This run uses the ASAP7 PDK with modified .lib files. The gates' delay, capacitance and power values were changed, so the results differ from those of the original ASAP7. The other PDK files (.lef, .gds, wire RC) are unchanged.

==> src/rtl/led_flash_seq.sv <==
// led_flash_seq: one-hot LED flash sequencer for the game's button LEDs.
// Each accepted command lights one LED for a timed ON window followed by a
// dark GAP, or holds it lit until the next command or clear.
// Optional feature macro: LED_PWM_EN adds a duty input and a free-running
// PWM counter that gates the lit channel for brightness control.
module led_flash_seq #(
  parameter int NUM_LEDS   = 4,
  parameter int IDX_W      = 2,
  parameter int ON_CYCLES  = 12_500_000,
  parameter int GAP_CYCLES = 5_000_000,
  parameter int CNT_W      = 32
`ifdef LED_PWM_EN
  ,
  parameter int PWM_W      = 4
`endif
) (
  input  logic                clock,
  input  logic                resetn,
  input  logic                flash_led,
  input  logic [IDX_W-1:0]    color,
  input  logic                hold,
  input  logic                clear,
`ifdef LED_PWM_EN
  input  logic [PWM_W-1:0]    duty,
`endif
  output logic [NUM_LEDS-1:0] leds,
  output logic                busy,
  output logic                done
);

  typedef enum logic [1:0] {
    IDLE = 2'd0,
    ON   = 2'd1,
    GAP  = 2'd2,
    HOLD = 2'd3
  } state_e;

  // Terminal counts; a zero-length gap still needs a legal compare value.
  localparam logic [CNT_W-1:0] ON_LAST  = CNT_W'(ON_CYCLES - 1);
  localparam logic [CNT_W-1:0] GAP_LAST = CNT_W'((GAP_CYCLES > 0) ? GAP_CYCLES - 1 : 0);

  state_e              state_q, state_d;
  logic [CNT_W-1:0]    timer_q, timer_d;
  logic [IDX_W-1:0]    col_q, col_d;
  logic [NUM_LEDS-1:0] leds_q, leds_d;
  logic                busy_q, busy_d;
  logic                done_q, done_d;
  logic                accept_s;
  logic                lit_s;
  logic                gate_s;

`ifdef LED_PWM_EN
  logic [PWM_W-1:0]    pwm_q, pwm_d;

  // Free-running brightness counter; the lit channel is gated by the value
  // the counter takes on the same edge the LED register updates.
  always_comb begin
    pwm_d  = pwm_q + PWM_W'(1);
    gate_s = (pwm_d < duty);
  end

  // PWM counter register.
  always_ff @(posedge clock or negedge resetn) begin
    if (!resetn) begin
      pwm_q <= '0;
    end else begin
      pwm_q <= pwm_d;
    end
  end
`else
  // Without PWM the lit channel is driven solid.
  always_comb begin
    gate_s = 1'b1;
  end
`endif

  // Next-state, timer and registered-output decode.
  always_comb begin
    state_d  = state_q;
    timer_d  = timer_q;
    col_d    = col_q;
    done_d   = 1'b0;
    accept_s = flash_led && (32'(color) < 32'(NUM_LEDS));
    if (clear) begin
      state_d = IDLE;
      timer_d = '0;
    end else begin
      case (state_q)
        IDLE, HOLD: begin
          if (accept_s) begin
            col_d   = color;
            timer_d = '0;
            state_d = hold ? HOLD : ON;
          end else begin
            state_d = state_q;
          end
        end
        ON: begin
          if (timer_q == ON_LAST) begin
            timer_d = '0;
            if (GAP_CYCLES == 0) begin
              state_d = IDLE;
              done_d  = 1'b1;
            end else begin
              state_d = GAP;
            end
          end else begin
            timer_d = timer_q + CNT_W'(1);
          end
        end
        GAP: begin
          if (timer_q == GAP_LAST) begin
            timer_d = '0;
            state_d = IDLE;
            done_d  = 1'b1;
          end else begin
            timer_d = timer_q + CNT_W'(1);
          end
        end
        default: begin
          state_d = IDLE;
          timer_d = '0;
        end
      endcase
    end
    lit_s  = (state_d == ON) || (state_d == HOLD);
    busy_d = (state_d == ON) || (state_d == GAP);
    if (lit_s && gate_s) begin
      leds_d = NUM_LEDS'(1) << col_d;
    end else begin
      leds_d = '0;
    end
  end

  // State, timer, colour latch and output registers.
  always_ff @(posedge clock or negedge resetn) begin
    if (!resetn) begin
      state_q <= IDLE;
      timer_q <= '0;
      col_q   <= '0;
      leds_q  <= '0;
      busy_q  <= 1'b0;
      done_q  <= 1'b0;
    end else begin
      state_q <= state_d;
      timer_q <= timer_d;
      col_q   <= col_d;
      leds_q  <= leds_d;
      busy_q  <= busy_d;
      done_q  <= done_d;
    end
  end

  assign leds = leds_q;
  assign busy = busy_q;
  assign done = done_q;

endmodule

==> config.mk <==
export PLATFORM = asap7
export DESIGN_NAME = led_flash_seq
export DESIGN_NICKNAME = d
export VERILOG_FILES = /design/src/rtl/led_flash_seq.sv
export SDC_FILE = /design/constraint.sdc
export NUM_CORES = 1
export LEC_CHECK = 0
export BC_NLDM_LIB_FILES = /design/modified/asap7sc7p5t_AO_RVT_FF_nldm_211120.lib /design/modified/asap7sc7p5t_INVBUF_RVT_FF_nldm_220122.lib /design/modified/asap7sc7p5t_OA_RVT_FF_nldm_211120.lib /design/modified/asap7sc7p5t_SIMPLE_RVT_FF_nldm_211120.lib /design/modified/asap7sc7p5t_SEQ_RVT_FF_nldm_220123.lib
export BUFFER_PORTS_ARGS = -buffer_cell BUFx2_ASAP7_75t_R
export CORE_UTILIZATION = 39
export CORNER = BC
export DETAILED_ROUTE_END_ITERATION = 12
export PLACE_DENSITY = 0.56
export SETUP_SLACK_MARGIN = 40.0
export SYNTH_ARGS = -nofsm -noshare
export SYNTH_HDL_FRONTEND = slang
export SYNTH_SLANG_ARGS = --single-unit
==> constraint.sdc <==
# times in ps, capacitances in fF
create_clock -name clock -period 340 [get_ports clock]
set_input_delay 34 -clock clock [delete_from_list [all_inputs] [get_ports clock]]
set_output_delay 34 -clock clock [all_outputs]
set_load 0.5 [all_outputs]
==> asap7_excerpts/config.mk <==
# From asap7/config.mk (excerpt)
# The design's config.mk overrides what is set with ?=.
export DONT_USE_CELLS          = *x1p*_ASAP7* *xp*_ASAP7*
export DONT_USE_CELLS          += SDF* ICG*
export IO_PLACER_H             ?= M4
export IO_PLACER_V             ?= M5
export MIN_ROUTING_LAYER       ?= M2
export MIN_CLK_ROUTING_LAYER   ?= M4
export MAX_ROUTING_LAYER       ?= M7
==> asap7_excerpts/tech.lef <==
# From asap7/lef/asap7_tech_1x_201209.lef (excerpt)
LAYER M2
  TYPE ROUTING ;
  DIRECTION HORIZONTAL ;
  WIDTH 0.018 ;
  PITCH 0.045 0.036 ;
END M2
LAYER M3
  TYPE ROUTING ;
  DIRECTION VERTICAL ;
  PITCH 0.036 ;
  WIDTH 0.018 ;
END M3
LAYER M4
  TYPE ROUTING ;
  DIRECTION HORIZONTAL ;
  PITCH 0.048 ;
  WIDTH 0.024 ;
END M4
LAYER M5
  TYPE ROUTING ;
  DIRECTION VERTICAL ;
  PITCH 0.048 ;
  WIDTH 0.024 ;
END M5
LAYER M6
  TYPE ROUTING ;
  DIRECTION HORIZONTAL ;
  PITCH 0.064 ;
  WIDTH 0.032 ;
END M6
LAYER M7
  TYPE ROUTING ;
  DIRECTION VERTICAL ;
  PITCH 0.064 ;
  WIDTH 0.032 ;
  TYPE ROUTING ;
  DIRECTION VERTICAL ;
END M7
# From asap7/lef/asap7sc7p5t_28_R_1x_220121a.lef (excerpt)
SITE asap7sc7p5t
  CLASS CORE ;
  SIZE 0.054 BY 0.270 ;
END asap7sc7p5t
==> asap7_excerpts/setRC.tcl <==
# From asap7/setRC.tcl (excerpt)
# Resistance in kohm and capacitance in fF, per um of wire. Final timing uses extracted values instead.
set_layer_rc -layer M2 -resistance 4.62311E-02 -capacitance 1.84542E-01
set_layer_rc -layer M3 -resistance 3.63251E-02 -capacitance 1.53955E-01
set_layer_rc -layer M4 -resistance 2.03083E-02 -capacitance 1.89434E-01
set_layer_rc -layer M5 -resistance 1.93005E-02 -capacitance 1.71593E-01
set_layer_rc -layer M6 -resistance 1.18619E-02 -capacitance 1.76146E-01
set_layer_rc -layer M7 -resistance 1.25311E-02 -capacitance 1.47030E-01
set_wire_rc -signal -resistance 3.23151E-02 -capacitance 1.73323E-01
set_wire_rc -clock -resistance 5.13971E-02 -capacitance 1.44549E-01
==> asap7_excerpts/modified/cells.lib <==
/* modified .lib (not the original values) */
/* An excerpt, not the whole library; the values are the modified ones that the flow read. Cells:
   for some kinds of gate, the type with the most total area after synthesis (run 1). It also covers
   part of the worst setup path after layout (run 1). Some of that path's arcs have their delay
   table, with only the index points near the path's slews and loads. Where several tables fit an
   arc's edges, the slowest sets its delay; tables that set no delay on this path are left out. The
   other tables are samples, cut to their first index points. All files have the units and
   conditions of the first. Other cells, attributes and tables are omitted. */
/* /design/modified/asap7sc7p5t_AO_RVT_FF_nldm_211120.lib (modified) */
library (asap7sc7p5t_AO_RVT_FF_nldm_211120) {
  delay_model : table_lookup;
  capacitive_load_unit (1,ff);
  leakage_power_unit : "1pW";
  time_unit : "1ps";
  voltage_unit : "1V";
  nom_voltage : 0.77;
  lu_table_template (delay_template_7x7_x1) {
    variable_1 : input_net_transition;
    variable_2 : total_output_net_capacitance;
  }
  power_lut_template (power_template_7x7_x1) {
    variable_1 : input_transition_time;
    variable_2 : total_output_net_capacitance;
  }
  cell (AO21x1_ASAP7_75t_R) {
    area : 0.08748;
    leakage_power () {
      value : 74.6337;
    }
    pin (Y) {
      direction : output;
      function : "(A1 * A2) + (B)";
      timing () {
        related_pin : "A1";
        timing_sense : positive_unate;
        timing_type : combinational;
        cell_rise (delay_template_7x7_x1) {
          index_1 ("5, 10");
          index_2 ("0.72, 1.44, 2.88");
          values ( \
            "15.628, 18.511, 23.675", \
            "16.7408, 19.6285, 24.7856" \
          );
        }
      }
      internal_power () {
        related_pin : "B";
        when : "(!A1 * !A2)";
        rise_power (power_template_7x7_x1) {
          index_1 ("5, 10, 20");
          index_2 ("0.72, 1.44, 2.88");
          values ( \
            "0.105879, 0.11086, 0.115179", \
            "0.100795, 0.104893, 0.109364", \
            "0.097818, 0.101533, 0.106255" \
          );
        }
      }
    }
    pin (A1) {
      direction : input;
      capacitance : 0.558007;
    }
    pin (A2) {
      direction : input;
      capacitance : 0.570756;
    }
    pin (B) {
      direction : input;
      capacitance : 0.571017;
    }
  }
}
/* /design/modified/asap7sc7p5t_INVBUF_RVT_FF_nldm_220122.lib (modified) */
library (asap7sc7p5t_INVBUF_RVT_FF_nldm_211120) {
  lu_table_template (delay_template_7x7_x1) {
    variable_1 : input_net_transition;
    variable_2 : total_output_net_capacitance;
  }
  cell (BUFx2_ASAP7_75t_R) {
    area : 0.0729;
    leakage_power () {
      value : 79.1505;
    }
    pin (Y) {
      direction : output;
      function : "A";
    }
    pin (A) {
      direction : input;
      capacitance : 0.484715;
    }
  }
  cell (BUFx3_ASAP7_75t_R) {
    area : 0.08748;
    pin (Y) {
      direction : output;
      function : "A";
      timing () {
        related_pin : "A";
        timing_sense : positive_unate;
        timing_type : combinational;
        cell_fall (delay_template_7x7_x1) {
          index_1 ("10, 20, 40");
          index_2 ("1.44, 2.88, 5.76, 11.52");
          values ( \
            "9.65244, 10.7806, 12.6773, 16.037", \
            "11.8114, 12.9369, 14.8372, 18.2059", \
            "15.0198, 16.2355, 18.22, 21.655" \
          );
        }
      }
    }
    pin (A) {
      direction : input;
      capacitance : 0.582551;
    }
  }
  cell (INVx1_ASAP7_75t_R) {
    area : 0.04374;
    leakage_power () {
      value : 57.0784;
    }
    pin (Y) {
      direction : output;
      function : "!A";
      timing () {
        related_pin : "A";
        timing_sense : negative_unate;
        timing_type : combinational;
        cell_rise (delay_template_7x7_x1) {
          index_1 ("5, 10");
          index_2 ("0.72, 1.44, 2.88");
          values ( \
            "3.80956, 5.2581, 8.09456", \
            "4.89367, 6.49158, 9.31527" \
          );
        }
      }
    }
    pin (A) {
      direction : input;
      capacitance : 0.656367;
    }
  }
}
/* /design/modified/asap7sc7p5t_OA_RVT_FF_nldm_211120.lib (modified) */
library (asap7sc7p5t_OA_RVT_FF_nldm_211120) {
  lu_table_template (delay_template_7x7_x1) {
    variable_1 : input_net_transition;
    variable_2 : total_output_net_capacitance;
  }
  cell (OA21x2_ASAP7_75t_R) {
    area : 0.10206;
    leakage_power () {
      value : 107.738;
    }
    pin (Y) {
      direction : output;
      function : "(A1 * B) + (A2 * B)";
      timing () {
        related_pin : "B";
        timing_sense : positive_unate;
        timing_type : combinational;
        when : "(A1 * !A2)";
        cell_rise (delay_template_7x7_x1) {
          index_1 ("5, 10, 20");
          index_2 ("1.44, 2.88");
          values ( \
            "19.4647, 22.5258", \
            "20.5664, 23.6256", \
            "22.7179, 25.7728" \
          );
        }
      }
    }
    pin (A1) {
      direction : input;
      capacitance : 0.476135;
    }
    pin (A2) {
      direction : input;
      capacitance : 0.499337;
    }
    pin (B) {
      direction : input;
      capacitance : 0.489967;
    }
  }
}
/* /design/modified/asap7sc7p5t_SIMPLE_RVT_FF_nldm_211120.lib (modified) */
library (asap7sc7p5t_SIMPLE_RVT_FF_nldm_250407) {
  lu_table_template (delay_template_7x7) {
    variable_1 : input_net_transition;
    variable_2 : total_output_net_capacitance;
  }
  power_lut_template (power_template_7x7) {
    variable_1 : input_transition_time;
    variable_2 : total_output_net_capacitance;
  }
  cell (AND2x2_ASAP7_75t_R) {
    area : 0.08748;
    cell_leakage_power : 81.3367;
    leakage_power () {
      value : 81.3367;
    }
    pin (Y) {
      direction : output;
      function : "(A * B)";
      timing () {
        related_pin : "A";
        timing_sense : positive_unate;
        timing_type : combinational;
        cell_rise (delay_template_7x7) {
          index_1 ("5, 10");
          index_2 ("1.44, 2.88, 5.76");
          values ( \
            "11.5812, 13.5643, 16.9851", \
            "12.3543, 14.3354, 17.7517" \
          );
        }
      }
    }
    pin (A) {
      direction : input;
      capacitance : 0.475043;
    }
    pin (B) {
      direction : input;
      capacitance : 0.484689;
    }
  }
  cell (NAND2x1_ASAP7_75t_R) {
    area : 0.08748;
    cell_leakage_power : 77.4042;
    leakage_power () {
      value : 77.4042;
    }
    pin (Y) {
      direction : output;
      function : "(!A) + (!B)";
      timing () {
        related_pin : "A";
        timing_sense : negative_unate;
        timing_type : combinational;
        cell_rise (delay_template_7x7) {
          index_1 ("5, 10");
          index_2 ("0.72, 1.44");
          values ( \
            "7.75494, 9.7572", \
            "9.39398, 11.4082" \
          );
        }
      }
    }
    pin (A) {
      direction : input;
      capacitance : 0.960292;
    }
    pin (B) {
      direction : input;
      capacitance : 0.961689;
    }
  }
  cell (NOR2x1_ASAP7_75t_R) {
    area : 0.08748;
    cell_leakage_power : 62.8459;
    leakage_power () {
      value : 62.8459;
    }
    pin (Y) {
      direction : output;
      function : "(!A * !B)";
      timing () {
        related_pin : "A";
        timing_sense : negative_unate;
        timing_type : combinational;
        cell_rise (delay_template_7x7) {
          index_1 ("5, 10");
          index_2 ("0.72, 1.44");
          values ( \
            "8.10003, 10.3552", \
            "9.55497, 11.8821" \
          );
        }
      }
    }
    pin (A) {
      direction : input;
      capacitance : 1.28554;
    }
    pin (B) {
      direction : input;
      capacitance : 1.30294;
    }
  }
  cell (OR3x1_ASAP7_75t_R) {
    area : 0.08748;
    cell_leakage_power : 76.447;
    leakage_power () {
      value : 76.447;
    }
    pin (Y) {
      direction : output;
      function : "(A) + (B) + (C)";
      internal_power () {
        related_pin : "C";
        rise_power (power_template_7x7) {
          index_1 ("5, 10, 20");
          index_2 ("0.72, 1.44, 2.88");
          values ( \
            "0.252049, 0.260298, 0.267068", \
            "0.245775, 0.252334, 0.260102", \
            "0.239889, 0.245754, 0.252983" \
          );
        }
      }
    }
    pin (A) {
      direction : input;
      capacitance : 0.562178;
    }
    pin (B) {
      direction : input;
      capacitance : 0.527341;
    }
    pin (C) {
      direction : input;
      capacitance : 0.55579;
    }
  }
  cell (OR4x1_ASAP7_75t_R) {
    area : 0.10206;
    pin (Y) {
      direction : output;
      function : "(A) + (B) + (C) + (D)";
      timing () {
        related_pin : "A";
        timing_sense : positive_unate;
        timing_type : combinational;
        cell_fall (delay_template_7x7) {
          index_1 ("20, 40");
          index_2 ("0.72, 1.44");
          values ( \
            "34.1081, 37.9469", \
            "40.6438, 44.618" \
          );
        }
      }
      timing () {
        related_pin : "C";
        timing_sense : positive_unate;
        timing_type : combinational;
        cell_fall (delay_template_7x7) {
          index_1 ("5, 10, 20, 40");
          index_2 ("0.72, 1.44, 2.88, 5.76, 11.52");
          values ( \
            "33.5147, 37.3772, 43.6811, 54.2944, 73.209", \
            "34.7119, 38.5565, 44.8675, 55.4832, 74.4059", \
            "37.0797, 40.9194, 47.2308, 57.8503, 76.7724", \
            "41.0664, 45.0513, 51.4418, 62.1743, 81.1402" \
          );
        }
      }
    }
    pin (A) {
      direction : input;
      capacitance : 0.56496;
    }
    pin (B) {
      direction : input;
      capacitance : 0.527735;
    }
    pin (C) {
      direction : input;
      capacitance : 0.526607;
    }
    pin (D) {
      direction : input;
      capacitance : 0.542181;
    }
  }
  cell (TIEHIx1_ASAP7_75t_R) {
    area : 0.04374;
    cell_leakage_power : 1.07241;
    leakage_power () {
      value : 1.07241;
    }
    pin (H) {
      direction : output;
      function : "1";
    }
  }
  cell (XOR2x2_ASAP7_75t_R) {
    area : 0.16038;
    cell_leakage_power : 138.794;
    leakage_power () {
      value : 138.794;
    }
    pin (Y) {
      direction : output;
      function : "(A * !B) + (!A * B)";
      timing () {
        related_pin : "B";
        timing_sense : non_unate;
        timing_type : combinational;
        cell_rise (delay_template_7x7) {
          index_1 ("10, 20");
          index_2 ("1.44, 2.88, 5.76");
          values ( \
            "18.5362, 20.453, 23.7154", \
            "20.6972, 22.6123, 25.8764" \
          );
        }
      }
    }
    pin (A) {
      direction : input;
      capacitance : 0.876327;
    }
    pin (B) {
      direction : input;
      capacitance : 0.951931;
    }
  }
}
/* /design/modified/asap7sc7p5t_SEQ_RVT_FF_nldm_220123.lib (modified) */
library (asap7sc7p5t_SEQ_RVT_FF_nldm_220123) {
  lu_table_template (delay_template_7x7) {
    variable_1 : input_net_transition;
    variable_2 : total_output_net_capacitance;
  }
  power_lut_template (passive_power_template_7x1) {
    variable_1 : input_transition_time;
  }
  cell (DFFASRHQNx1_ASAP7_75t_R) {
    area : 0.37908;
    leakage_power () {
      value : 226.898;
    }
    pin (QN) {
      direction : output;
      function : "IQN";
      timing () {
        related_pin : "CLK";
        timing_sense : non_unate;
        timing_type : rising_edge;
        cell_fall (delay_template_7x7) {
          index_1 ("10, 20, 40");
          index_2 ("1.44, 2.88, 5.76");
          values ( \
            "44.0768, 50.7092, 60.8211", \
            "47.0126, 53.6541, 63.7665", \
            "51.3667, 57.9985, 68.1192" \
          );
        }
      }
    }
    pin (CLK) {
      direction : input;
      capacitance : 0.518247;
      internal_power () {
        when : "(!D * !RESETN * !SETN * !QN)";
        rise_power (passive_power_template_7x1) {
          index_1 ("5, 10");
          values ( \
            "0.317775, 0.313177" \
          );
        }
      }
    }
    pin (D) {
      direction : input;
      capacitance : 0.642132;
    }
    pin (RESETN) {
      direction : input;
      capacitance : 0.826996;
    }
    pin (SETN) {
      direction : input;
      capacitance : 1.19939;
    }
    ff (IQN,IQNN) {
      clear : "!SETN";
      clocked_on : "CLK";
      next_state : "!D";
      preset : "!RESETN";
    }
  }
}
The following results are with the modified .lib, not the original.
Use of the excerpt's cells after synthesis (run 1)
- cells by type (cell ; number ; area (um2)):
    DFFASRHQNx1 ; 42 ; 15.921
    OR3x1 ; 29 ; 2.537
    AO21x1 ; 21 ; 1.837
    OA21x2 ; 18 ; 1.837
    OR4x1 ; 17 ; 1.735
    XOR2x2 ; 10 ; 1.604
    INVx1 ; 33 ; 1.443
    BUFx2 ; 19 ; 1.385
    NOR2x1 ; 10 ; 0.875
    AND2x2 ; 8 ; 0.700
    NAND2x1 ; 6 ; 0.525
    TIEHIx1 ; 1 ; 0.044
    other types (15) ; 62 ; 7.465
    total ; 276 ; 37.908

Slew, load and delay along the final worst setup path (run 1)
With extracted wires. A load is pins plus wire; the timer also models wire resistance, so a delay can differ from the table's value at that load.
- path type: register to register
- launch clock arrival: 27.4 ps
- arc by arc (cell ; timing arc ; transitions ; input wire delay (ps) ; input transition (ps) ; fanout ; load (fF) ; cell delay (ps)):
    DFFASRHQNx1 ; CLK to QN ; rise to fall ; 0.0 ; 21.4 ; 5 ; 3.61 ; 56.5
    OR5x1 ; B to Y ; fall to fall ; 0.2 ; 32.8 ; 2 ; 1.55 ; 49.3
    OR4x1 ; C to Y ; fall to fall ; 0.2 ; 21.8 ; 5 ; 3.43 ; 49.5
    OR4x1 ; A to Y ; fall to fall ; 0.3 ; 33.2 ; 1 ; 0.68 ; 38.2
    BUFx3 ; A to Y ; fall to fall ; 0.1 ; 13.2 ; 4 ; 3.45 ; 11.7
    OR4x1 ; C to Y ; fall to fall ; 0.5 ; 6.9 ; 1 ; 1.05 ; 35.7
    XOR2x2 ; B to Y ; fall to rise ; 0.1 ; 16.4 ; 1 ; 0.53 ; 18.7
    OA21x2 ; B to Y ; rise to rise ; 0.0 ; 4.8 ; 1 ; 0.68 ; 17.8
- arrival: 305.9 ps
- data required time: 354.8 ps
- slack: 48.9 ps

The following results are with the modified .lib, not the original.
==> impl_metrics.yaml, run 1 <==
clocking:
  clock_tree.htree_level_count: 2
  ctsResizeCount: 0
  cts-root-buf: "BUFx2_ASAP7_75t_R"
  clk_pin_slew_ps: 21
  clock-sinks: 42
  cts.path.max_buffers: 2
  clk_latency_ps: 29
  cts_tree: "done"
  cts_made_buffers: 5
critical_path:
  cp.required_ps: 355
  stages_on_worst_setup_path: 7
  critical_path_arrival_ps: 306
  worst-r2r-setup-slack_ps: 49
  slowest_delay_ps: 56
  worstRegToRegCells: 7
  cp_top_family: "simple AND/OR/NAND/NOR gates"
  destination_of_the_worst_register_to_register_timing_path: "timer_q[22]$_DFFE_PN0P_"
  cp_launch_type: "flip-flop"
  critPathBufInv: 1
  cell_with_the_largest_stage_delay_on_the_worst_path: "DFFASRHQNx1_ASAP7_75t_R"
  worstPathCellList: "OR5x1 > OR4x1 > OR4x1 > BUFx3 > OR4x1 > XOR2x2 > OA21x2"
  cp-endpoint: "timer_q[22]$_DFFE_PN0P_"
  setup.worst_path.class: "flip-flop to flip-flop"
  critical_path.reg2reg.startpoint: "timer_q[2]$_DFFE_PN0P_"
  endpoint_kind: "flip-flop"
  worstSetupStartpoint: "timer_q[2]$_DFFE_PN0P_"
  timing.critical_path.mode_cell: "OR4x1_ASAP7_75t_R"
  path_max_fanout: 5
floorplan:
  die_width_um: 11.9
  die-area_um2: 141
  dieHeight_um: 11.9
  i_o_pin_cnt: 13
  start_util: 0.397
  core.rowCount: 36
  core_area_um2: 95.5
yosys:
  postSynthRegisterBits: 42
  synth.distinct_cells: 27
  yosysTopAreaCell: "DFFASRHQNx1_ASAP7_75t_R"
  dominantRegCellSynth: "DFFASRHQNx1_ASAP7_75t_R"
  syn-cell-area_um2: 37.9
  syn-mean-instance-area_um2: 0.137
  synth_most_common_cell: "DFFASRHQNx1_ASAP7_75t_R"
  async_reset_ff_frac: 1.00
  yosys.area.top_type_share: 0.420
  synth_common_cells: "DFFASRHQNx1_ASAP7_75t_R (42), INVx1_ASAP7_75t_R (33), OR3x1_ASAP7_75t_R (29), AO21x1_ASAP7_75t_R (21), BUFx2_ASAP7_75t_R (19)"
  postSynthCellCount: 276
  synth_top_cells_by_area: "DFFASRHQNx1_ASAP7_75t_R (42%), OR3x1_ASAP7_75t_R (6.7%), AO21x1_ASAP7_75t_R (4.8%), OA21x2_ASAP7_75t_R (4.8%), OR4x1_ASAP7_75t_R (4.6%)"
  yosys_warnings: 1
  synth_seq_area_share: 0.420
grt:
  grtUsageTotal: 0.0667
  number_of_global_route_vias_before_repair: 2407
  global_route_wire_length_before_repair_mm: 1.19
  grt_overflow_total: 0
  grt_max_degree: 43
power_and_ir_drop:
  p_per_area_nw_per_um2: 5660
  share_seq_of_total_power: 0.467
  internal_power_w: 0.000141
  power.share.clock: 0.345
  power.static_leakage_nw: 22.0
  comb_power_share: 0.188
  irDropWorstVdd_v: 0.00145
  net-switching-power_w: 0.000104
  switching_share: 0.424
drt:
  drt_pass1_iterations: 3
  total_number_of_vias: 2669
  vias_per_cell: 6.61
  wl_per_cell_um: 1.78
  drtAntennaViolNets: 0
  wirelength_um: 721
  drtIter0Drc: 98
  drc: 0
worst_hold_path:
  hp-class: "input port to async pin"
timing:
  holdWs_ps: 10.9
  slew-limit-headroom: 0.665
  final.min_clock_period_ps: 291
  setup_failing_eps_final: 0
  total_count_of_hold_check_failures_in_the_final_report: 0
  tns_ps: 0
  max_slew.worst_pin.slew_ps: 107
  fmax_mhz: 3440
  report.final.slew_viol_count: 0
  timing.clock.skew_ps: 4.07
  finalCritPeriodShare: 0.856
  rsz0062_at_grt: "no"
place:
  gpl.final_weighted_congestion: 0.513
  hpwlAfterDp_um: 512
  buffer_ports.inserted: 12
final_layout:
  antenna-diode-count: 0
  design.final.nets: 338
  num-fill-cells: 515
  final_layout_size_suffix_gt1_frac: 0.280
  layout-area-overhead-vs-synth_pct: 13.8
run_status:
  status: "finished, final reports clean"
run:
  max_cap_violations: 0
==> worst min-delay path by stage <==
stage,from,endpoint
4_1_cts,clear,state_q[1]$_DFF_PN0_
6_report,resetn,timer_q[4]$_DFFE_PN0P_
3_5_place_dp,clear,state_q[1]$_DFF_PN0_
5_1_grt,clear,state_q[1]$_DFF_PN0_
3_3_place_gp,clear,state_q[1]$_DFF_PN0_
2_1_floorplan,resetn,busy$_DFF_PN0_
==> what timing repair did <==
action                     4_1_cts  5_1_grt
setup endpoints to repair        5        2
hold endpoints to repair         0        0
hold buffers                     0        0
gates cloned                     0        0
pin swaps                        2        1
setup buffers                    4        2
==> routing by layer <==
metal / routed length (µm) / share of wire / vias up / GRT usage
M2: 304 / 0.42 / 1523 / 0.158
M3: 360 / 0.50 / 98 / 0.137
M7: 0 / 0 / - / 0
M4: 42 / 0.058 / 13 / 0.0142
M1: - / - / 1035 / -
M6: 0 / 0 / 0 / 0
M5: 13 / 0.018 / 0 / 0.0160
==> cells by family after synthesis <==
logic type      after synthesis  share of synthesized area
other cells                   1                    0.00115
buf+inv                      52                     0.0746
simple gates                 99                      0.247
flops                        42                      0.420
compound gates               67                      0.194
xor+xnor                     15                     0.0635
==> per-stage QoR <==
stage          power [W]  setup WS [ps]  cell area [µm²]  cells   util
2_1_floorplan   0.000152           41.0             39.7    317      -
3_3_place_gp    0.000163           36.0             42.0    390  0.440
3_5_place_dp    0.000164           30.7             42.0    390  0.440
4_1_cts         0.000247           41.4             43.0    402  0.450
5_1_grt         0.000256           42.5             43.1    404  0.451
6_report        0.000244           48.9             43.1    404  0.451
==> registers in the layout, indices dropped and copies added (netlist names) <==
signal   flops
timer_q     32
leds         4
col_q        2
state_q      2
busy         1
done         1
==> layout by cell type (no fill, tap or decap), types with 2 or more instances in the layout <==
cell | netlist | routed
AND2x2_ASAP7_75t_R | 8 | 8
AND3x1_ASAP7_75t_R | 8 | 8
AND4x1_ASAP7_75t_R | 5 | 5
AND5x1_ASAP7_75t_R | 2 | 2
AO21x1_ASAP7_75t_R | 21 | 21
AO31x2_ASAP7_75t_R | 2 | 2
AOI211x1_ASAP7_75t_R | 2 | 2
AOI21x1_ASAP7_75t_R | 5 | 5
BUFx2_ASAP7_75t_R | 19 | 17
BUFx3_ASAP7_75t_R | 0 | 14
DFFASRHQNx1_ASAP7_75t_R | 42 | 42
INVx1_ASAP7_75t_R | 33 | 33
NAND2x1_ASAP7_75t_R | 6 | 6
NOR2x1_ASAP7_75t_R | 10 | 10
NOR3x1_ASAP7_75t_R | 2 | 2
OA211x2_ASAP7_75t_R | 10 | 10
OA21x2_ASAP7_75t_R | 18 | 18
OAI21x1_ASAP7_75t_R | 6 | 6
OR2x2_ASAP7_75t_R | 6 | 6
OR3x1_ASAP7_75t_R | 29 | 29
OR4x1_ASAP7_75t_R | 17 | 17
OR5x1_ASAP7_75t_R | 6 | 6
TIEHIx1_ASAP7_75t_R | 1 | 42
XNOR2x2_ASAP7_75t_R | 5 | 5
XOR2x2_ASAP7_75t_R | 10 | 10
==> layout make-up <==
type	instances	area, µm²	share of cell area
clock buffers	5	0.365	0.00845
clock inverters	3	0.248	0.00575
inverters	33	1.44	0.0335
multi-input cells	181	19.1	0.443
flip-flops and latches	42	15.9	0.369
well taps	72	2.10	0.0487
tie cells	42	1.84	0.0426
repair buffers	26	2.10	0.0487
==> power groups by stage <==
stage | Combinational, W | Sequential, W | Clock [W]
2_1_floorplan | 0.0000351 | 0.000117 | 0
3_3_place_gp | 0.0000456 | 0.000118 | 0
3_5_place_dp | 0.0000457 | 0.000118 | 0
4_1_cts | 0.0000458 | 0.000114 | 0.0000868
5_1_grt | 0.0000492 | 0.000114 | 0.0000921
6_report | 0.0000460 | 0.000114 | 0.0000842
Note: power is estimated with default switching activity, not from simulation.
==> run 2: changes to the inputs <==
--- a/config.mk
+++ b/config.mk
@@ -10,8 +10,9 @@
 export CORE_UTILIZATION = 39
 export CORNER = BC
 export DETAILED_ROUTE_END_ITERATION = 12
-export PLACE_DENSITY = 0.56
+export PLACE_DENSITY = 0.53
 export SETUP_SLACK_MARGIN = 40.0
 export SYNTH_ARGS = -nofsm -noshare
 export SYNTH_HDL_FRONTEND = slang
 export SYNTH_SLANG_ARGS = --single-unit
+export TNS_END_PERCENT = 50
The following results are with the modified .lib, not the original.
==> run 2 against run 1 <==
Hold slack better by 0.85 ps. Final area rose by 0.17%. Clock skew is 1.4 ps lower. Combinational power hardly changed. Total power up 3.6%. Global-route usage is 0.13 points lower. Utilization up 0.076 points. Sequential share of layout area decreased by 0.062 points. Sequential cell count unchanged. Critical endpoint unchanged.
==> impl_metrics.yaml, run 2 (same netlist as run 1, synthesis figures left out) <==
power_and_ir_drop:
  power.static_leakage_nw: 21.9
  comb_power_share: 0.183
  internal_power_w: 0.000154
  irDropWorstVdd_v: 0.00239
  switching_share: 0.393
  share_seq_of_total_power: 0.450
  power.share.clock: 0.367
  p_per_area_nw_per_um2: 5860
  net-switching-power_w: 0.0000995
floorplan:
  core_area_um2: 95.5
  i_o_pin_cnt: 13
  start_util: 0.397
  dieHeight_um: 11.9
  die_width_um: 11.9
  core.rowCount: 36
  die-area_um2: 141
critical_path:
  cp_launch_type: "flip-flop"
  cp_top_family: "simple AND/OR/NAND/NOR gates"
  worstPathCellList: "OR5x1 > BUFx3 > OR4x1 > OR4x1 > OR4x1 > XOR2x2 > OA21x2"
  stages_on_worst_setup_path: 7
  critPathBufInv: 1
  timing.critical_path.mode_cell: "OR4x1_ASAP7_75t_R"
  cp-endpoint: "timer_q[22]$_DFFE_PN0P_"
  destination_of_the_worst_register_to_register_timing_path: "timer_q[22]$_DFFE_PN0P_"
  worstSetupStartpoint: "timer_q[2]$_DFFE_PN0P_"
  critical_path.reg2reg.startpoint: "timer_q[2]$_DFFE_PN0P_"
  path_max_fanout: 5
  cp.required_ps: 354
  endpoint_kind: "flip-flop"
  critical_path_arrival_ps: 310
  worst-r2r-setup-slack_ps: 44
  slowest_delay_ps: 57
  setup.worst_path.class: "flip-flop to flip-flop"
  worstRegToRegCells: 7
  cell_with_the_largest_stage_delay_on_the_worst_path: "DFFASRHQNx1_ASAP7_75t_R"
final_layout:
  num-fill-cells: 525
  largest_reg_flops: 32
  antenna-diode-count: 0
  mostFrequentLayoutCells: "DFFASRHQNx1_ASAP7_75t_R (42), TIEHIx1_ASAP7_75t_R (42), INVx1_ASAP7_75t_R (33), OR3x1_ASAP7_75t_R (29), AO21x1_ASAP7_75t_R (21)"
  registers.top_by_ff_count: "timer_q"
  final_layout_size_suffix_gt1_frac: 0.276
  design.final.nets: 336
  layout-area-overhead-vs-synth_pct: 14.0
  finish.utilization: 0.452
  finalNonFillerCells: 402
clocking:
  clk_latency_ps: 28
  clock-sinks: 42
  cts_hold_repair.buffers: 0
  clock_tree.htree_level_count: 2
  cts-root-buf: "BUFx2_ASAP7_75t_R"
  cts.path.max_buffers: 2
  cts_made_buffers: 5
  clk_pin_slew_ps: 21
  cts_tree: "done"
drt:
  wirelength_um: 729
  wl_per_cell_um: 1.81
  total_number_of_vias: 2699
  drt_pass1_iterations: 4
  drc: 0
  drtAntennaViolNets: 0
  drtIter0Drc: 43
  vias_per_cell: 6.71
timing:
  timing.clock.skew_ps: 2.67
  setup_failing_eps_final: 0
  report.final.slew_viol_count: 0
  fmax_mhz: 3380
  rsz0062_at_grt: "no"
  max_slew.worst_pin.slew_ps: 115
  total_count_of_hold_check_failures_in_the_final_report: 0
  slew-limit-headroom: 0.642
  tns_ps: 0
  final.min_clock_period_ps: 296
  finalCritPeriodShare: 0.869
place:
  dp.cells: 387
  hpwlAfterDp_um: 504
  buffer_ports.inserted: 12
  gpl.final_weighted_congestion: 0.529
grt:
  number_of_global_route_vias_before_repair: 2416
  global_route_wire_length_before_repair_mm: 1.17
  grt_overflow_total: 0
  grtUsageTotal: 0.0653
  grt_max_degree: 43
run_status:
  status: "finished, final reports clean"
worst_hold_path:
  hp-class: "input port to async pin"
run:
  max_cap_violations: 0
run 2: metal layers:
layer | routed length (µm) | vias to the layer above | track usage
M7 | 0 | - | 0
M6 | 0 | 0 | 0
M5 | 12 | 0 | 0.0154
M4 | 48 | 10 | 0.0166
M3 | 359 | 112 | 0.133
M2 | 309 | 1546 | 0.153
M1 | - | 1031 | -
run 2: worst min path at each step:
| stage | from | to | slack, ps | cells past startpoint |
|---|---|---|---|---|
| 6_report | resetn | timer_q[3]$_DFFE_PN0P_ | 12 | 1 |
| 5_1_grt | clear | state_q[1]$_DFF_PN0_ | 12 | 2 |
| 4_1_cts | clear | state_q[1]$_DFF_PN0_ | 13 | 2 |
| 3_5_place_dp | clear | state_q[1]$_DFF_PN0_ | 47 | 2 |
| 3_3_place_gp | clear | state_q[1]$_DFF_PN0_ | 47 | 2 |
| 2_1_floorplan | resetn | busy$_DFF_PN0_ | 16 | 0 |
run 2: cell type report:
type | count | area [µm²] | area share
well taps | 72 | 2.10 | 0.0486
clock inverters | 2 | 0.117 | 0.00270
inverters | 33 | 1.44 | 0.0334
tie cells | 42 | 1.84 | 0.0425
repair buffers | 24 | 1.98 | 0.0459
flip-flops and latches | 42 | 15.9 | 0.369
clock buffers | 6 | 0.685 | 0.0159
multi-input cells | 181 | 19.1 | 0.442
run 2: metrics by stage:
step	cell area, µm²	total power (W)	hold slack (ps)	worst slack (ps)
after floorplan	39.7	0.000152	16.3	41.0
after global placement	41.8	0.000163	46.9	40.7
after detailed placement	41.8	0.000163	47.0	37.1
after CTS	42.9	0.000256	13.3	36.9
after global routing	43.2	0.000264	12.3	39.8
final	43.2	0.000253	11.7	44.4
run 2: power by group through the flow:
stage	clock network [W]	logic, W	registers (W)
3_5_place_dp	0	0.0000444	0.000118
2_1_floorplan	0	0.0000351	0.000117
5_1_grt	0.000100	0.0000495	0.000114
4_1_cts	0.0000955	0.0000457	0.000114
6_report	0.0000930	0.0000463	0.000114
3_3_place_gp	0	0.0000445	0.000118
run 2: repair_timing:
action                                 in CTS  in global routing
setup endpoints to repair                   3                  4
pin swaps                                   1                  2
gates cloned                                0                  0
resized for setup                           0                  0
endpoints found under the hold margin       0                  0
setup buffers                               3                  4
==> run 3: changes to the inputs <==
--- a/config.mk
+++ b/config.mk
@@ -10,7 +10,7 @@
 export CORE_UTILIZATION = 39
 export CORNER = BC
 export DETAILED_ROUTE_END_ITERATION = 12
-export PLACE_DENSITY = 0.53
+export PLACE_DENSITY = 0.55
 export SETUP_SLACK_MARGIN = 40.0
 export SYNTH_ARGS = -nofsm -noshare
 export SYNTH_HDL_FRONTEND = slang
==> constraint.sdc (replaced) <==
# times in ps, capacitances in fF
create_clock -name clock -period 270 [get_ports clock]
set_input_delay 27 -clock clock [delete_from_list [all_inputs] [get_ports clock]]
set_output_delay 27 -clock clock [all_outputs]
set_load 0.5 [all_outputs]
The following results are with the modified .lib, not the original.
==> run 3 against run 2 <==
Non-clock buffer count increased by 47. Critical path depth unchanged. Sequential cell count unchanged. Die area unchanged. First-iteration DRC count is 4.7% lower. Final cell count increased by 12%. Register-to-register slack worse by 41 ps. Worst setup slack worse by 41 ps. Total power is 29% higher. Critical endpoint is now timer_q[30]$_DFFE_PN0P_. Largest power group unchanged.
==> impl_metrics.yaml, run 3 (same netlist as run 1, synthesis figures left out) <==
run_status:
  status: "finished, final reports clean"
grt:
  grt_max_degree: 43
  number_of_global_route_vias_before_repair: 2591
  grt_overflow_total: 0
  global_route_wire_length_before_repair_mm: 1.26
  grtUsageTotal: 0.0707
final_layout:
  design.final.nets: 383
  finalNonFillerCells: 449
  mostFrequentLayoutCells: "BUFx3_ASAP7_75t_R (53), DFFASRHQNx1_ASAP7_75t_R (42), TIEHIx1_ASAP7_75t_R (42), INVx1_ASAP7_75t_R (33), OR3x1_ASAP7_75t_R (28)"
  layout-area-overhead-vs-synth_pct: 25.9
  antenna-diode-count: 0
  final_layout_size_suffix_gt1_frac: 0.371
  largest_reg_flops: 32
  mostFrequentLayoutCell: "BUFx3_ASAP7_75t_R"
  registers.top_by_ff_count: "timer_q"
place:
  hpwlAfterDp_um: 541
  gpl.final_weighted_congestion: 0.554
  dp.cells: 416
  buffer_ports.inserted: 12
drt:
  total_number_of_vias: 2863
  drtIter0Drc: 41
  drtAntennaViolNets: 0
  vias_per_cell: 6.38
  wl_m2_um: 319
  drt_pass1_iterations: 3
  wl_per_cell_um: 1.72
  drc: 0
  m4RoutedLength_um: 56
  m3_length_um: 381
  wirelength_um: 773
power_and_ir_drop:
  power.static_leakage_nw: 28.5
  power.share.clock: 0.359
  internal_power_w: 0.000199
  p_per_area_nw_per_um2: 6870
  share_seq_of_total_power: 0.435
  net-switching-power_w: 0.000129
  switching_share: 0.394
  comb_power_share: 0.206
  irDropWorstVdd_v: 0.00195
timing:
  total_count_of_hold_check_failures_in_the_final_report: 0
  final.min_clock_period_ps: 267
  tns_ps: 0
  rsz0062_at_grt: "yes"
  timing.clock.skew_ps: 3.08
  max_slew.worst_pin.slew_ps: 106
  setup_failing_eps_final: 0
  report.final.slew_viol_count: 0
  fmax_mhz: 3750
  slew-limit-headroom: 0.668
  finalCritPeriodShare: 0.989
floorplan:
  core.rowCount: 36
  start_util: 0.397
  die_width_um: 11.9
  core_area_um2: 95.5
  i_o_pin_cnt: 13
  die-area_um2: 141
  dieHeight_um: 11.9
clocking:
  clock-sinks: 42
  cts_hold_repair.buffers: 0
  cts-root-buf: "BUFx2_ASAP7_75t_R"
  clk_pin_slew_ps: 21
  clk_latency_ps: 28
  clock_tree.htree_level_count: 2
  cts.path.max_buffers: 2
  cts_made_buffers: 5
  cts_tree: "done"
critical_path:
  worstSetupStartpoint: "timer_q[1]$_DFFE_PN0P_"
  timing.critical_path.mode_cell: "OR4x1_ASAP7_75t_R"
  worstPathCellList: "OR5x1 > OR4x1 > OR4x1 > BUFx3 > OR4x1 > XOR2x2 > OA21x2"
  endpoint_kind: "flip-flop"
  cp-endpoint: "timer_q[30]$_DFFE_PN0P_"
  cell_with_the_largest_stage_delay_on_the_worst_path: "OR5x1_ASAP7_75t_R"
  destination_of_the_worst_register_to_register_timing_path: "timer_q[30]$_DFFE_PN0P_"
  setup.worst_path.class: "flip-flop to flip-flop"
  cp_launch_type: "flip-flop"
  critical_path_arrival_ps: 282
  worst-r2r-setup-slack_ps: 3
  worstRegToRegCells: 7
  stages_on_worst_setup_path: 7
  critPathBufInv: 1
  cp_top_family: "simple AND/OR/NAND/NOR gates"
  critical_path.reg2reg.startpoint: "timer_q[1]$_DFFE_PN0P_"
  cp.required_ps: 285
  slowest_delay_ps: 52
  path_max_fanout: 4
run:
  max_cap_violations: 0
worst_hold_path:
  hp-class: "input port to async pin"
-- run 3: changes by cell type in the layout (fill, tap and decap cells not counted), sizes merged --
| cell | before | now |
|---|---|---|
| BUF | 30 | 77 |
-- run 3: worst min path at each step --
stage	cells after the start	start	slack (ps)	endpoint
5_1_grt	1	resetn	6	timer_q[8]$_DFFE_PN0P_
2_1_floorplan	0	resetn	9	busy$_DFF_PN0_
4_1_cts	1	resetn	8	timer_q[9]$_DFFE_PN0P_
6_report	1	resetn	5	timer_q[8]$_DFFE_PN0P_
3_5_place_dp	2	clear	40	state_q[1]$_DFF_PN0_
3_3_place_gp	2	clear	40	state_q[1]$_DFF_PN0_
-- run 3: timing repair --
item                                    CTS  global route
setup buffers                            16             7
endpoints found under the setup margin   34            34
gates cloned                              1             1
pin swaps                                21            24
resized for setup                         5             2
-- run 3: power by group through the flow --
stage / Sequential [W] / Combinational (W) / Clock [W]
final: 0.000143 / 0.0000677 / 0.000118
after global routing: 0.000143 / 0.0000724 / 0.000129
after detailed placement: 0.000147 / 0.0000613 / 0
after floorplan: 0.000148 / 0.0000449 / 0
after global placement: 0.000147 / 0.0000614 / 0
after CTS: 0.000143 / 0.0000661 / 0.000121
-- run 3: final cells by class --
cell class                 count  area (µm²)
clock buffer                   6       0.685
clock inverter                 2       0.117
fill                         521        47.8
inverter                      33        1.44
multi-input combinational    181        19.3
sequential                    42        15.9
tap                           72        2.10
tie                           42        1.84
timing repair buffer          71        6.28
-- run 3: per-stage QoR --
stage	total power (W)	area (µm²)	util	setup WS, ps	hold WS [ps]
3_5_place_dp	0.000208	44.3	0.464	1.27	40.2
2_1_floorplan	0.000193	39.8	-	-24.7	9.25
6_report	0.000328	47.7	0.500	3.00	5.24
5_1_grt	0.000344	47.7	0.500	-1.47	6.39
4_1_cts	0.000330	46.9	0.491	3.29	8.22
3_3_place_gp	0.000208	44.3	0.464	1.85	40.1
-- run 3: routing by layer --
metal / part of all wire / global-route usage
M5: 0.019 / 0.0163
M4: 0.072 / 0.0151
M2: 0.41 / 0.172
M6: 0 / 0
M7: 0 / 0
M3: 0.49 / 0.141
